$ cat src/rtl/rotate_kick_unit_pkg.sv
// rotate_kick_unit_pkg: rotation direction codes, kick offset table and FSM state encoding
package rotate_kick_unit_pkg;
    localparam logic [1:0] DIR_CW   = 2'd0;
    localparam logic [1:0] DIR_CCW  = 2'd1;
    localparam logic [1:0] DIR_180  = 2'd2;
    localparam logic [1:0] DIR_HOLD = 2'd3;
    localparam logic signed [3:0] KICK_DX [4] = '{4'sd0, -4'sd1, 4'sd1, -4'sd2};
    typedef enum logic [1:0] {ST_IDLE, ST_ROT, ST_CHECK, ST_DONE} state_t;
endpackage

$ cat src/rtl/rotate_kick_unit_if.sv
// rotate_kick_unit_if: request/result handshake plus board row-read port
interface rotate_kick_unit_if #(
    parameter int N       = 4,
    parameter int BOARD_W = 10,
    parameter int XW      = 5,
    parameter int YW      = 5
);
    logic               req_valid;
    logic               req_ready;
    logic [1:0]         req_dir;
    logic [0:N*N-1]     float_in;
    logic [XW-1:0]      pos_x;
    logic [YW-1:0]      pos_y;
    logic [YW-1:0]      row_addr;
    logic [BOARD_W-1:0] row_data;
    logic               done;
    logic               ok;
    logic [0:N*N-1]     new_float;
    logic [XW-1:0]      new_x;
    logic [YW-1:0]      new_y;
    modport master (
        output req_valid, req_dir, float_in, pos_x, pos_y, row_data,
        input  req_ready, row_addr, done, ok, new_float, new_x, new_y
    );
    modport slave (
        input  req_valid, req_dir, float_in, pos_x, pos_y, row_data,
        output req_ready, row_addr, done, ok, new_float, new_x, new_y
    );
endinterface

$ cat src/rtl/rotate_kick_unit_rotate_mask.sv
// rotate_kick_unit_rotate_mask: combinational NxN mask rotator (CW, CCW, 180, hold)
module rotate_kick_unit_rotate_mask
    import rotate_kick_unit_pkg::*;
#(
    parameter int N = 4
) (
    input  logic [0:N*N-1] mask,
    input  logic [1:0]     dir,
    output logic [0:N*N-1] rotated
);
    for (genvar r = 0; r < N; r++) begin : g_r
        for (genvar c = 0; c < N; c++) begin : g_c
            assign rotated[r*N+c] = dir == DIR_CW  ? mask[(N-1-c)*N+r] :
                                    dir == DIR_CCW ? mask[c*N+N-1-r] :
                                    dir == DIR_180 ? mask[(N-1-r)*N+N-1-c] : mask[r*N+c];
        end
    end
endmodule

$ cat src/rtl/rotate_kick_unit.sv
// rotate_kick_unit: rotates the falling piece and searches the kick table for a
// collision-free placement using a pipelined 1-cycle-latency board row read.
module rotate_kick_unit
    import rotate_kick_unit_pkg::*;
#(
    parameter int N       = 4,
    parameter int BOARD_W = 10,
    parameter int BOARD_H = 20,
    parameter int XW      = 5,
    parameter int YW      = 5,
    parameter int KICKS   = 4
) (
    input logic              clk,
    input logic              rst_n,
    rotate_kick_unit_if.slave bus
);
    localparam int CW = $clog2(N + 1);
    state_t                state, state_n;
    logic [1:0]            dir;
    logic [0:N*N-1]        flt, rot, rot_c;
    logic [XW-1:0]         px, res_x;
    logic [YW-1:0]         py;
    logic [CW-1:0]         cnt, r;
    logic [1:0]            kidx;
    logic                  hit, res_ok, row_hit, last, pass;
    logic signed [XW+1:0]  dx;
    logic [YW:0]           row_y;
    logic [N-1:0]          col_hit;

    rotate_kick_unit_rotate_mask #(.N(N)) u_rot (.mask(flt), .dir(dir), .rotated(rot_c));

    assign bus.req_ready = state == ST_IDLE;
    assign bus.row_addr  = py + YW'(cnt);
    assign dx    = dir == DIR_CCW ? -(XW+2)'(KICK_DX[kidx]) : (XW+2)'(KICK_DX[kidx]);
    // row_data in count cycle cnt belongs to the row addressed one cycle earlier
    assign r     = cnt - 1'b1;
    assign row_y = {1'b0, py} + (YW+1)'(r);

    for (genvar c = 0; c < N; c++) begin : g_col
        logic signed [XW+1:0] x;
        logic [BOARD_W-1:0]   sh;
        assign x  = $signed({2'b00, px}) + dx + (XW+2)'(c);
        assign sh = bus.row_data >> x;
        assign col_hit[c] = rot[r*N+c] && (x < 0 || x >= BOARD_W || row_y >= BOARD_H || sh[0]);
    end

    assign row_hit = state == ST_CHECK && cnt != '0 && |col_hit;
    assign last    = state == ST_CHECK && cnt == CW'(N);
    assign pass    = !(hit || row_hit);

    always_ff @(posedge clk or negedge rst_n) begin
        if (!rst_n) state <= ST_IDLE;
        else state <= state_n;
    end

    always_comb begin
        state_n = state;
        if (state == ST_IDLE && bus.req_valid) state_n = ST_ROT;
        if (state == ST_ROT) state_n = ST_CHECK;
        if (last && (pass || kidx == 2'(KICKS - 1))) state_n = ST_DONE;
        if (state == ST_DONE) state_n = ST_IDLE;
    end

    always_ff @(posedge clk or negedge rst_n) begin
        if (!rst_n) begin
            dir           <= '0;
            flt           <= '0;
            px            <= '0;
            py            <= '0;
            rot           <= '0;
            cnt           <= '0;
            kidx          <= '0;
            hit           <= 1'b0;
            res_ok        <= 1'b0;
            res_x         <= '0;
            bus.done      <= 1'b0;
            bus.ok        <= 1'b0;
            bus.new_float <= '0;
            bus.new_x     <= '0;
            bus.new_y     <= '0;
        end else begin
            bus.done <= state == ST_DONE;
            if (bus.req_ready && bus.req_valid) begin
                dir <= bus.req_dir;
                flt <= bus.float_in;
                px  <= bus.pos_x;
                py  <= bus.pos_y;
            end
            if (state == ST_ROT) begin
                rot  <= rot_c;
                cnt  <= '0;
                kidx <= '0;
                hit  <= 1'b0;
            end
            if (state == ST_CHECK) begin
                cnt <= last ? '0 : cnt + 1'b1;
                hit <= !last && (hit || row_hit);
                if (last) begin
                    kidx   <= kidx + 1'b1;
                    res_ok <= pass;
                    res_x  <= px + XW'(dx);
                end
            end
            if (state == ST_DONE) begin
                bus.ok        <= res_ok;
                bus.new_float <= res_ok ? rot : flt;
                bus.new_x     <= res_ok ? res_x : px;
                bus.new_y     <= py;
            end
        end
    end
endmodule

$ cat src/flat_wrapper.sv
// flat-port wrapper written by rule: the top's interface ports become plain ports
module rotate_kick_unit_flat import rotate_kick_unit_pkg::*;
#(
    parameter int N       = 4,
    parameter int BOARD_W = 10,
    parameter int BOARD_H = 20,
    parameter int XW      = 5,
    parameter int YW      = 5,
    parameter int KICKS   = 4
)
  (clk, rst_n, bus_req_valid, bus_req_dir, bus_float_in, bus_pos_x, bus_pos_y, bus_row_data, bus_req_ready, bus_row_addr, bus_done, bus_ok, bus_new_float, bus_new_x, bus_new_y);
  rotate_kick_unit_if #(.N(N), .BOARD_W(BOARD_W), .XW(XW), .YW(YW)) bus_i ();
  input logic clk;
  input logic rst_n;
  input wire logic [$bits(bus_i.req_valid)-1:0] bus_req_valid;
  input wire logic [$bits(bus_i.req_dir)-1:0] bus_req_dir;
  input wire logic [$bits(bus_i.float_in)-1:0] bus_float_in;
  input wire logic [$bits(bus_i.pos_x)-1:0] bus_pos_x;
  input wire logic [$bits(bus_i.pos_y)-1:0] bus_pos_y;
  input wire logic [$bits(bus_i.row_data)-1:0] bus_row_data;
  output wire logic [$bits(bus_i.req_ready)-1:0] bus_req_ready;
  output wire logic [$bits(bus_i.row_addr)-1:0] bus_row_addr;
  output wire logic [$bits(bus_i.done)-1:0] bus_done;
  output wire logic [$bits(bus_i.ok)-1:0] bus_ok;
  output wire logic [$bits(bus_i.new_float)-1:0] bus_new_float;
  output wire logic [$bits(bus_i.new_x)-1:0] bus_new_x;
  output wire logic [$bits(bus_i.new_y)-1:0] bus_new_y;
  assign bus_i.req_valid = bus_req_valid;
  assign bus_i.req_dir = bus_req_dir;
  assign bus_i.float_in = bus_float_in;
  assign bus_i.pos_x = bus_pos_x;
  assign bus_i.pos_y = bus_pos_y;
  assign bus_i.row_data = bus_row_data;
  assign bus_req_ready = bus_i.req_ready;
  assign bus_row_addr = bus_i.row_addr;
  assign bus_done = bus_i.done;
  assign bus_ok = bus_i.ok;
  assign bus_new_float = bus_i.new_float;
  assign bus_new_x = bus_i.new_x;
  assign bus_new_y = bus_i.new_y;
  rotate_kick_unit #(.N(N), .BOARD_W(BOARD_W), .BOARD_H(BOARD_H), .XW(XW), .YW(YW), .KICKS(KICKS)) u_core (.clk(clk), .rst_n(rst_n), .bus(bus_i));
endmodule
$ cat config.mk
export PLATFORM = asap7
export DESIGN_NAME = rotate_kick_unit_flat
export DESIGN_NICKNAME = d
export VERILOG_FILES = /design/src/rtl/rotate_kick_unit_pkg.sv /design/src/rtl/rotate_kick_unit_if.sv /design/src/rtl/rotate_kick_unit_rotate_mask.sv /design/src/rtl/rotate_kick_unit.sv /design/src/flat_wrapper.sv
export SDC_FILE = /design/constraint.sdc
export NUM_CORES = 1
export LEC_CHECK = 0
export BUFFER_PORTS_ARGS = -buffer_cell BUFx4_ASAP7_75t_R
export CAP_MARGIN = 0
export CELL_PAD_IN_SITES_DETAIL_PLACEMENT = 1
export CELL_PAD_IN_SITES_GLOBAL_PLACEMENT = 2
export CORE_MARGIN = 2.5
export CORE_UTILIZATION = 39
export CORNER = BC
export CTS_BUF_LIST = BUFx8_ASAP7_75t_R BUFx16f_ASAP7_75t_R
export DETAILED_ROUTE_END_ITERATION = 10
export PLACE_DENSITY = 0.81
export SYNTH_ARGS = -nofsm -noshare
export SYNTH_HDL_FRONTEND = slang
export SYNTH_SLANG_ARGS = --single-unit
$ cat constraint.sdc
# times in ps, capacitances in fF
create_clock -name clk -period 420 [get_ports clk]
set_input_delay 21 -clock clk [delete_from_list [all_inputs] [get_ports clk]]
set_output_delay 21 -clock clk [all_outputs]
set_load 1 [all_outputs]
==> impl_metrics.py, run 1 <==
metrics = {
    "die": {
        "die_area_um2": 387,
        "core_um2": 209,
        "start_util": 0.402,
        "row_count": 53,
        "ios": 75,
        "chipHeight_um": 19.7,
        "die_x_um": 19.7,
    },
    "cells_and_area": {
        "fin_util": 0.482,
        "multiInputGateArea_um2": 44.5,
        "seqCellArea_um2": 32.6,
        "final_cell_area_um2": 101,
        "antenna_cells": 0,
        "mostFrequentLayoutCells": "93 x AO21x1, 86 x DFFASRHQNx1, 86 x TIEHIx1",
        "nets": 866,
        "area_growth_pct": 19.8,
        "final_common_cell": "AO21x1",
        "fillers": 1470,
        "drive_above_1_share": 0.339,
    },
    "critical_path": {
        "cp_data_arrival_time_ps": 419,
        "critPathKind": "flop to flop",
        "worst_setup_path_end_kind": "flop",
        "required_ps": 448,
        "critPathLaunchType": "flop",
        "cp_max_fo": 8,
    },
    "global_routing": {
        "grtUsagem3": 0.115,
        "m4_usage": 0.0220,
        "grt_pass1_wl_um": 3170,
        "use_m2": 0.155,
        "busiest_layer": "M2",
        "grt_pass1_vias": 6048,
        "grt_max_degree": 87,
        "grt_overflow": 0,
        "grtUsageTotal": 0.0628,
    },
    "clock_tree": {
        "clkLatencyLatePin_ps": 43,
        "htree_levels": 3,
        "cts_root_buf": "BUFx8",
        "cts.repair.resized": 0,
        "cts_tree": "built",
        "clockBufferDepth": 2,
        "clk_pin_slew_ps": 15,
        "numCtsBuffers": 9,
        "cts.sinks": 86,
    },
    "sta": {
        "finalCriticalPeriod_ps": 391,
        "finalCritPeriodShare": 0.932,
        "finalSetupViolCount": 0,
        "hold_violations": 1,
        "rsz0062_at_grt": "false",
        "fin_skew_ps": 3.24,
        "maxSlewViolCount": 0,
        "fmax_mhz": 2560,
        "max_slew_margin": 0.168,
        "final.setup.tns_ps": 0,
        "max_slew.worst_pin.slew_ps": 266,
        "layout_setup_ws_ps": 28.8,
        "whs_ps": -1.94,
    },
    "synth": {
        "yosys_most_used_dff": "DFFASRHQNx1",
        "syn_area_per_cell_um2": 0.128,
        "synth_top_area_cell": "DFFASRHQNx1",
        "synthTopCellsByArea": "DFFASRHQNx1 39%, AO21x1 9.7%, OA211x2 6.9%",
        "synth_cell_types": 40,
        "yosys_register_bits": 86,
        "yosysSeqAreaShare": 0.388,
        "netlist_area_um2": 83.9,
        "synth_top_area_share": 0.388,
        "ys_warn_count": 1,
        "syn-instance-count": 654,
        "async_reset_ff_frac": 1.00,
    },
    "detailed_routing": {
        "viasPerCell": 6.86,
        "wl_per_cell_um": 2.19,
        "dr.pass1.iters": 2,
        "drtAntennaViolNets": 0,
        "vias": 6402,
        "routed-wl-m4_um": 160,
        "drt_iter0_drc": 203,
        "wirelength_m2_um": 908,
        "wl_um": 2040,
        "m3_length_um": 918,
        "drc_errors": 0,
    },
    "placement": {
        "gp_congestion": 0.542,
        "numPortBuffers": 74,
        "pre_cts_slack_ps": 33.9,
        "hpwlAfterDp_um": 1550,
        "dpl_cell_area_um2": 96.0,
    },
    "power_and_ir_drop": {
        "powerDensity_mw_per_mm2": 25500,
        "leakage_nw": 54.0,
        "vdd_drop_max_mv": 5.67,
    },
    "outcome": {
        "violations": "negative hold slack",
        "outcome": "complete, but fails checks",
    },
    "min_path": {
        "min_path_type": "input pin to asynchronous set/reset pin",
    },
    "flow_run": {
        "drv_cap": 0,
    },
}
critical path: stages (launching register included):
cell         delay [ps]
DFFASRHQNx1          58
XOR2x2               35
NAND2x1              18
FAx1                 55
INVx1                32
AND2x2               27
OR3x1                26
AO221x1              22
OA31x2               20
AO32x1               23
OA211x2              22
OA211x2              26
OAI21x1              10
metrics by stage:
step / total power, mW / cells / hold WS, ps
detailed placement: 2.34 / 888 / 40.0
global placement: 2.31 / 888 / 39.4
CTS: 2.58 / 932 / 5.26
finish: 2.57 / 933 / -1.94
floorplan: 2.07 / 739 / 4.10
global route: 2.68 / 933 / 4.92
cells in the mapped netlist, types with 2 or more instances:
| master | instances |
|---|---|
| OR2x2 | 12 |
| OR4x1 | 11 |
| AND3x1 | 31 |
| AND2x2 | 37 |
| AO32x1 | 2 |
| AO221x1 | 5 |
| AND5x1 | 3 |
| OA211x2 | 50 |
| OA21x2 | 29 |
| AND4x1 | 5 |
| NOR2x1 | 37 |
| AOI21x1 | 19 |
| BUFx6f | 2 |
| XOR2x2 | 4 |
| AO21x1 | 93 |
| BUFx2 | 38 |
| OAI21x1 | 6 |
| DFFASRHQNx1 | 86 |
| XNOR2x2 | 7 |
| NAND2x1 | 62 |
| FAx1 | 3 |
| BUFx4f | 3 |
| OR3x1 | 20 |
| INVx1 | 73 |
sequential cells by signal (all words and copies together), names as in the netlist:
register and flops:
u_core.py 5, u_core.bus.new_float 16, u_core.px 5, u_core.bus.new_x 5
u_core.dir 2, u_core.bus.new_y 5, u_core.bus.ok 1, u_core.cnt 3
u_core.kidx 2, u_core.bus.done 1, u_core.hit 1, u_core.res_x 5
u_core.state 2, u_core.flt 16, u_core.rot 16, u_core.res_ok 1
metal layers:
| metal | vias to the layer above | part of all wire |
|---|---|---|
| M7 | - | 0 |
| M6 | 0 | 0 |
| M5 | 0 | 0.026 |
| M4 | 38 | 0.078 |
| M3 | 252 | 0.45 |
| M2 | 3644 | 0.45 |
| M1 | 2468 | - |
cell families (layout without fill, tap and decap cells):
group           after synthesis  count (layout)  share of synthesized area
fa+ha+maj                     3               3                    0.00730
xor+xnor                     12              12                     0.0231
compound gates              210             210                      0.260
buf+inv                     119             207                     0.0815
simple gates                223             223                      0.239
flops                        86              86                      0.388
other cells                   1              86                   0.000521
area by class of cell:
type / count / share of cell area
clock buffer: 10 / 0.0174
sequential: 86 / 0.324
tie: 86 / 0.0374
multi-input combinational: 448 / 0.442
inverter: 76 / 0.0341
timing repair buffer: 115 / 0.107
tap: 106 / 0.0307
clock inverter: 6 / 0.00739
what timing repair did:
item,4_1_cts,5_1_grt
hold buffers,28,1
setup buffers,0,0
hold endpoints to repair,28,4
where the power goes:
group | switching, mW | total [mW] | internal (mW) | leakage [nW]
logic | 0.777 | 1.63 | 0.854 | 42.1
registers | 0.171 | 0.694 | 0.524 | 9.97
clock network | 0.123 | 0.240 | 0.117 | 1.92
total | 1.07 | 2.57 | 1.49 | 54.0
worst paths after layout:
path	start	to	slack, ps	depth (start not counted)
worst min-delay path	rst_n	u_core.bus.new_y[4]$_DFFE_PN0P_	-2	2
worst max register to register	u_core.kidx[1]$_DFF_PN0_	u_core.hit$_DFFE_PN0P_	29	12
max in group asynchronous	rst_n	u_core.flt[8]$_DFFE_PN0P_	335	2
worst max-delay path	u_core.kidx[1]$_DFF_PN0_	u_core.hit$_DFFE_PN0P_	29	12
min in group clk	bus_float_in[1]	u_core.flt[14]$_DFFE_PN0P_	7	3
worst min register to register	u_core.rot[5]$_DFFE_PN0P_	u_core.rot[5]$_DFFE_PN0P_	40	1
(Power assumes the default switching activity.)
==> run 2, diff against run 1 <==
ABC_AREA = 1   (was default)
CORE_ASPECT_RATIO = 0.9   (was default)
==> run 2 against run 1 <==
  * The flow still finishes with violations (negative hold slack)
  * Wire length is 0.64% higher
  * Non-clock buffer count is 5 lower
  * Total power is 4.4% higher
  * Largest power group unchanged
  * Area after synthesis is 2.0% higher
  * Highest routed layer unchanged
  * Critical path type unchanged
  * Core utilization is 0.33 points lower
  * Cell count is 1.3% higher
  * Critical endpoint unchanged
  * Cell area is 1.9% higher
==> impl_metrics.py, run 2 <==
metrics = {
    "clock_tree": {
        "cts.repair.resized": 0,
        "cts_tree": "built",
        "cts.sinks": 86,
        "numCtsBuffers": 9,
        "cts_root_buf": "BUFx8",
        "clkLatencyLatePin_ps": 43,
        "clk_pin_slew_ps": 14,
        "clockBufferDepth": 2,
        "htree_levels": 3,
    },
    "power_and_ir_drop": {
        "powerDensity_mw_per_mm2": 26100,
        "leakage_nw": 50.5,
        "switching_power_mw": 1.26,
        "intPower_mw": 1.42,
        "clkPwrFrac": 0.088,
        "p_comb_frac": 0.654,
        "power.total_mw": 2.68,
        "switching_share": 0.470,
        "seqPwrFrac": 0.258,
        "vdd_drop_max_mv": 6.12,
    },
    "global_routing": {
        "grt_pass1_wl_um": 3250,
        "grt_max_degree": 87,
        "grtUsageTotal": 0.0630,
        "grt_overflow": 0,
        "grt_pass1_vias": 5928,
    },
    "critical_path": {
        "crit_slowest_cell": "DFFASRHQNx1",
        "crit_path_cell_trace": "NOR2x1 > NAND2x1 > NAND2x1 > INVx1 > FAx1 > INVx1 > XOR2x2 > INVx4 > NAND2x1 > OAI21x1 > OAI21x1 > NAND2x1 > OAI21x1 > OAI21x1 > NAND2x1 > OAI21x1 > NAND2x2 > INVx2 > OAI21x1",
        "path_buf_inv": 4,
        "cp_num_cells": 19,
        "max_stage_delay_ps": 58,
        "cp_max_fo": 8,
        "rrSetupSlack_ps": 21,
        "cp_data_arrival_time_ps": 427,
        "worst_setup_path_end_kind": "flop",
        "crit_path_frequent_cell": "OAI21x1",
        "required_ps": 448,
        "ff2ff_path_depth": 19,
        "critPathLaunchType": "flop",
        "crit_family": "simple AND/OR/NAND/NOR gates",
        "critPathKind": "flop to flop",
    },
    "detailed_routing": {
        "vias": 6229,
        "wl_per_cell_um": 2.17,
        "drtAntennaViolNets": 0,
        "wl_um": 2050,
        "drt_iter0_drc": 190,
        "viasPerCell": 6.59,
        "dr.pass1.iters": 3,
        "drc_errors": 0,
    },
    "synth": {
        "syn-instance-count": 669,
        "synth.top_cells.by_count": "115 x AO21x1, 94 x INVx1, 86 x DFFASRHQNx1, 79 x NOR2x1, 59 x NAND2x1",
        "yosysMostFrequentCell": "AO21x1",
        "synth_top_area_cell": "DFFASRHQNx1",
        "yosys_register_bits": 86,
        "yosys_most_used_dff": "DFFASRHQNx1",
        "async_reset_ff_frac": 1.00,
        "yosysSeqAreaShare": 0.381,
        "synth_top_area_share": 0.381,
        "netlist_area_um2": 85.6,
        "syn_area_per_cell_um2": 0.128,
        "synthTopCellsByArea": "DFFASRHQNx1 38%, AO21x1 12%, NOR2x1 8.1%",
        "synth_cell_types": 34,
        "ys_warn_count": 1,
    },
    "min_path": {
        "min_path_type": "input pin to asynchronous set/reset pin",
    },
    "sta": {
        "finalCriticalPeriod_ps": 399,
        "maxSlewViolCount": 0,
        "whs_ps": -0.774,
        "finalSetupViolCount": 0,
        "rsz0062_at_grt": "false",
        "finalCritPeriodShare": 0.951,
        "max_slew_margin": 0.300,
        "final.setup.tns_ps": 0,
        "fmax_mhz": 2500,
        "fin_skew_ps": 3.11,
        "hold_violations": 1,
        "max_slew.worst_pin.slew_ps": 224,
    },
    "cells_and_area": {
        "mostFrequentLayoutCells": "115 x AO21x1, 94 x INVx1, 86 x DFFASRHQNx1, 86 x TIEHIx1, 79 x NOR2x1",
        "nets": 882,
        "top_regs": "u_core.bus.new_float: 16 flops, u_core.flt: 16 flops, u_core.rot: 16 flops",
        "area_growth_pct": 19.7,
        "seqCellArea_um2": 32.6,
        "fillers": 1463,
        "multiInputGateArea_um2": 45.7,
        "final_common_cell": "AO21x1",
        "drive_above_1_share": 0.247,
        "final_cell_area_um2": 102,
        "antenna_cells": 0,
    },
    "outcome": {
        "violations": "negative hold slack",
        "outcome": "complete, but fails checks",
    },
    "flow_run": {
        "drv_cap": 0,
    },
    "die": {
        "die_area_um2": 393,
        "start_util": 0.400,
        "die_x_um": 20.6,
        "row_count": 51,
        "core_um2": 214,
        "chipHeight_um": 19.1,
        "ios": 75,
    },
    "placement": {
        "numPortBuffers": 74,
        "hpwlAfterDp_um": 1600,
        "gp_congestion": 0.536,
        "dpl_cell_area_um2": 97.4,
    },
}
-- run 2: changes by cell type after synthesis, sizes merged, moves of 24 or more --
cell	change
OA211	-48
NOR2	+42
OAI21	+31
AND2	-25
INV	+24
-- run 2: area by class of cell --
type                    count  share of cell area
flip-flops and latches     86               0.318
well taps                 102              0.0290
tie cells                  86              0.0367
multi-input cells         445               0.446
clock buffers              10              0.0171
inverters                 100              0.0438
clock inverters             6             0.00910
repair buffers            110               0.100
-- run 2: logic make-up after synthesis --
logic type	share of synthesized area
AOI/OAI and AO/OA	0.304
and+or+nand+nor	0.200
xor gates and xnor gates	0.0226
buffers and inverters	0.0855
adders and majority gates	0.00715
DFF	0.381
other	0.000511
-- run 2: final timing paths --
check	endpoint	start
max	u_core.hit$_DFFE_PN0P_	u_core.dir[0]$_DFFE_PN0P_
min	u_core.bus.new_float[5]$_DFFE_PN0P_	rst_n
max reg2reg	u_core.hit$_DFFE_PN0P_	u_core.dir[0]$_DFFE_PN0P_
min reg2reg	u_core.bus.new_x[3]$_DFFE_PN0P_	u_core.bus.new_x[3]$_DFFE_PN0P_
max in group asynchronous	u_core.bus.new_x[4]$_DFFE_PN0P_	rst_n
min in group clk	u_core.flt[10]$_DFFE_PN0P_	bus_float_in[5]
-- run 2: metal layers --
| metal | part of all wire | wire (um) | GRT usage | up-vias |
|---|---|---|---|---|
| M6 | 0 | 0 | 0 | 0 |
| M5 | 0.020 | 42 | 0.0128 | 0 |
| M4 | 0.075 | 153 | 0.0187 | 31 |
| M1 | - | - | - | 2434 |
| M7 | 0 | 0 | 0 | - |
| M3 | 0.44 | 905 | 0.113 | 248 |
| M2 | 0.46 | 952 | 0.163 | 3516 |
-- run 2: through the flow --
stage               cells  worst slack (ps)  utilization
floorplan             754              20.3            -
global placement      897              27.1        0.455
detailed placement    897              17.3        0.455
CTS                   941              15.1        0.477
global route          945              1.98        0.479
finish                945              20.6        0.479
-- run 2: power by group through the flow --
| stage | Sequential, mW | Clock [mW] | Combinational [mW] |
|---|---|---|---|
| floorplan | 0.630 | 0 | 1.52 |
| CTS | 0.693 | 0.240 | 1.76 |
| detailed placement | 0.700 | 0 | 1.75 |
| finish | 0.692 | 0.235 | 1.75 |
| global placement | 0.697 | 0 | 1.73 |
| global route | 0.705 | 0.250 | 1.84 |
-- run 2: repair_timing --
item	CTS	global route
endpoints found under the setup margin	0	1
endpoints found under the hold margin	28	0
hold buffers	28	0
setup buffers	0	4
==> run 3, diff against run 2 <==
CORE_UTILIZATION = 35   (was 39)
PLACE_DENSITY = 0.77   (was 0.81)
clock period = 335 ps   (was 420 ps; I/O delays follow)
==> run 3 against run 2 <==
  * The run ends with negative hold slack, negative setup slack unresolved
  * Sequential power increased by 21%
  * Clock power increased by 20%
  * Cell area increased by 2.3%
  * Largest cell class unchanged
  * First-iteration DRC count decreased by 16%
  * Worst hold slack got worse by 2.9 ps
  * Via count increased by 2.3%
  * Count of clock-buffer cells in the layout decreased by 1
==> impl_metrics.py, run 3 (synthesis results as in run 2) <==
metrics = {
    "die": {
        "row_count": 54,
        "core_um2": 239,
        "die_area_um2": 426,
        "die_x_um": 21.5,
        "start_util": 0.358,
        "chipHeight_um": 19.8,
        "ios": 75,
    },
    "critical_path": {
        "cp_data_arrival_time_ps": 366,
        "crit_path_cell_trace": "BUFx3 > XOR2x1 > NAND2x2 > FAx1 > BUFx3 > INVx4 > XOR2x2 > INVx4 > NAND2x2 > NAND2x1 > NAND2x1 > NAND2x1 > OAI21x1 > OAI21x1 > NAND2x1 > OAI21x1 > NAND2x2 > INVx2 > OAI21x1",
        "cp_max_fo": 5,
        "regToRegStartpoint": "u_core.kidx[0]$_DFF_PN0_",
        "critPathLaunchType": "flop",
        "crit_slowest_cell": "DFFASRHQNx1",
        "max_stage_delay_ps": 50,
        "ff2ff_path_depth": 19,
        "r2r_end": "u_core.hit$_DFFE_PN0P_",
        "worst_setup_path_end_kind": "flop",
        "critPathKind": "flop to flop",
        "crit_path_start": "u_core.kidx[0]$_DFF_PN0_",
        "required_ps": 363,
        "rrSetupSlack_ps": -3,
    },
    "cells_and_area": {
        "area_growth_pct": 22.4,
        "final_cell_area_um2": 105,
        "top_regs": "u_core.bus.new_float: 16 flops, u_core.flt: 16 flops, u_core.rot: 16 flops",
        "drive_above_1_share": 0.273,
        "stdcell_count": 975,
        "antenna_cells": 0,
        "nets": 906,
        "final_common_cell": "AO21x1",
        "mostFrequentLayoutCells": "115 x AO21x1, 92 x INVx1, 86 x DFFASRHQNx1, 86 x TIEHIx1, 79 x NOR2x1",
        "fillers": 1581,
    },
    "clock_tree": {
        "htree_levels": 3,
        "cts_tree": "built",
        "cts.sinks": 86,
        "clk_pin_slew_ps": 16,
        "clockBufferDepth": 2,
        "numCtsBuffers": 9,
        "clkLatencyLatePin_ps": 44,
        "cts_root_buf": "BUFx8",
    },
    "flow_run": {
        "drv_cap": 0,
    },
    "sta": {
        "fmax_mhz": 2960,
        "finalCritPeriodShare": 1.01,
        "max_slew_margin": 0.412,
        "hold_violations": 7,
        "finalSetupViolCount": 1,
        "max_slew.worst_pin.slew_ps": 188,
        "layout_setup_ws_ps": -2.91,
        "rsz0062_at_grt": "true",
        "whs_ps": -3.64,
        "maxSlewViolCount": 0,
        "fin_skew_ps": 4.36,
        "finalCriticalPeriod_ps": 338,
    },
    "power_and_ir_drop": {
        "seqPwrFrac": 0.240,
        "leakage_nw": 52.9,
        "power.total_mw": 3.48,
        "powerDensity_mw_per_mm2": 33200,
        "vdd_drop_max_mv": 9.86,
        "switching_power_mw": 1.62,
        "p_comb_frac": 0.678,
        "clkPwrFrac": 0.081,
        "intPower_mw": 1.86,
        "switching_share": 0.465,
    },
    "min_path": {
        "min_path_type": "input pin to asynchronous set/reset pin",
    },
    "placement": {
        "hpwlAfterDp_um": 1690,
        "numPortBuffers": 74,
        "gp_congestion": 0.548,
        "dpl_cell_area_um2": 99.8,
        "dp.cells": 927,
    },
    "detailed_routing": {
        "wirelength_m2_um": 953,
        "drtAntennaViolNets": 0,
        "drc_errors": 0,
        "drt_iter0_drc": 160,
        "dr.pass1.iters": 4,
        "vias": 6370,
        "wl_um": 2130,
        "viasPerCell": 6.53,
        "routed-wl-m4_um": 157,
        "wl_per_cell_um": 2.18,
        "m3_length_um": 960,
    },
    "global_routing": {
        "grt_pass1_vias": 6033,
        "grt_overflow": 0,
        "grtUsageTotal": 0.0601,
        "grt_pass1_wl_um": 3320,
        "grt_max_degree": 87,
    },
    "outcome": {
        "violations": "negative hold slack, negative setup slack",
        "outcome": "complete, but fails checks",
    },
}
==> run 3: worst max-delay path by stage <==
stage / endpoint / slack [ps] / cells after the start
after floorplan: u_core.hit$_DFFE_PN0P_ / -42 / 21
after global placement: u_core.hit$_DFFE_PN0P_ / 6 / 18
after detailed placement: u_core.hit$_DFFE_PN0P_ / -3 / 18
after CTS: u_core.hit$_DFFE_PN0P_ / 1 / 21
after global routing: u_core.hit$_DFFE_PN0P_ / -13 / 19
final: u_core.hit$_DFFE_PN0P_ / -3 / 19
==> run 3: area by class of cell <==
cell class	count	area [um2]	share of cell area
Timing Repair Buffer	134	12.5	0.120
Tie cell	86	3.76	0.0359
Multi-Input combinational cell	445	45.9	0.437
Sequential cell	86	32.6	0.311
Inverter	100	4.56	0.0435
Clock buffer	9	1.57	0.0150
Clock inverter	7	0.787	0.00751
Tap cell	108	3.15	0.0300
==> run 3: power groups by stage <==
stage          clock network, mW  logic (mW)  registers [mW]
2_1_floorplan                  0        1.92           0.790
3_3_place_gp                   0        2.29           0.845
3_5_place_dp                   0        2.32           0.849
4_1_cts                    0.287        2.35           0.840
5_1_grt                    0.299        2.49           0.853
6_report                   0.283        2.36           0.837
==> run 3: what timing repair did <==
action / CTS / global route
hold buffers: 28 / 0
endpoints found under the setup margin: 1 / 3
cloned: 0 / 0
hold endpoints to repair: 28 / 0
pin swaps: 3 / 14
resized for setup: 4 / 5
setup buffers: 2 / 2
==> run 3: worst max-delay path, delay by kind of cell (launching register included) <==
family / cells / cell delay [ps]
and+or+nand+nor: 7 / 76
buffers and inverters: 5 / 63
xor gates and xnor gates: 2 / 53
DFF: 1 / 50
AOI/OAI and AO/OA: 4 / 41
adders and majority gates: 1 / 35
==> run 3: stage by stage <==
step                      setup slack (ps)  utilization  TNS, ps
after floorplan                      -42.4            -     -106
after global placement                5.60        0.417        0
after detailed placement             -3.31        0.417    -3.31
after CTS                             1.35        0.436        0
after global routing                 -12.8        0.438    -17.8
final                                -2.91        0.438    -2.91
==> run 3: per-layer routing <==
layer	global-route usage	vias up	share of wire
M1	-	2481	-
M2	0.151	3612	0.45
M3	0.110	235	0.45
M4	0.0189	42	0.074
M5	0.0139	0	0.026
M6	0	0	0
M7	0	-	0
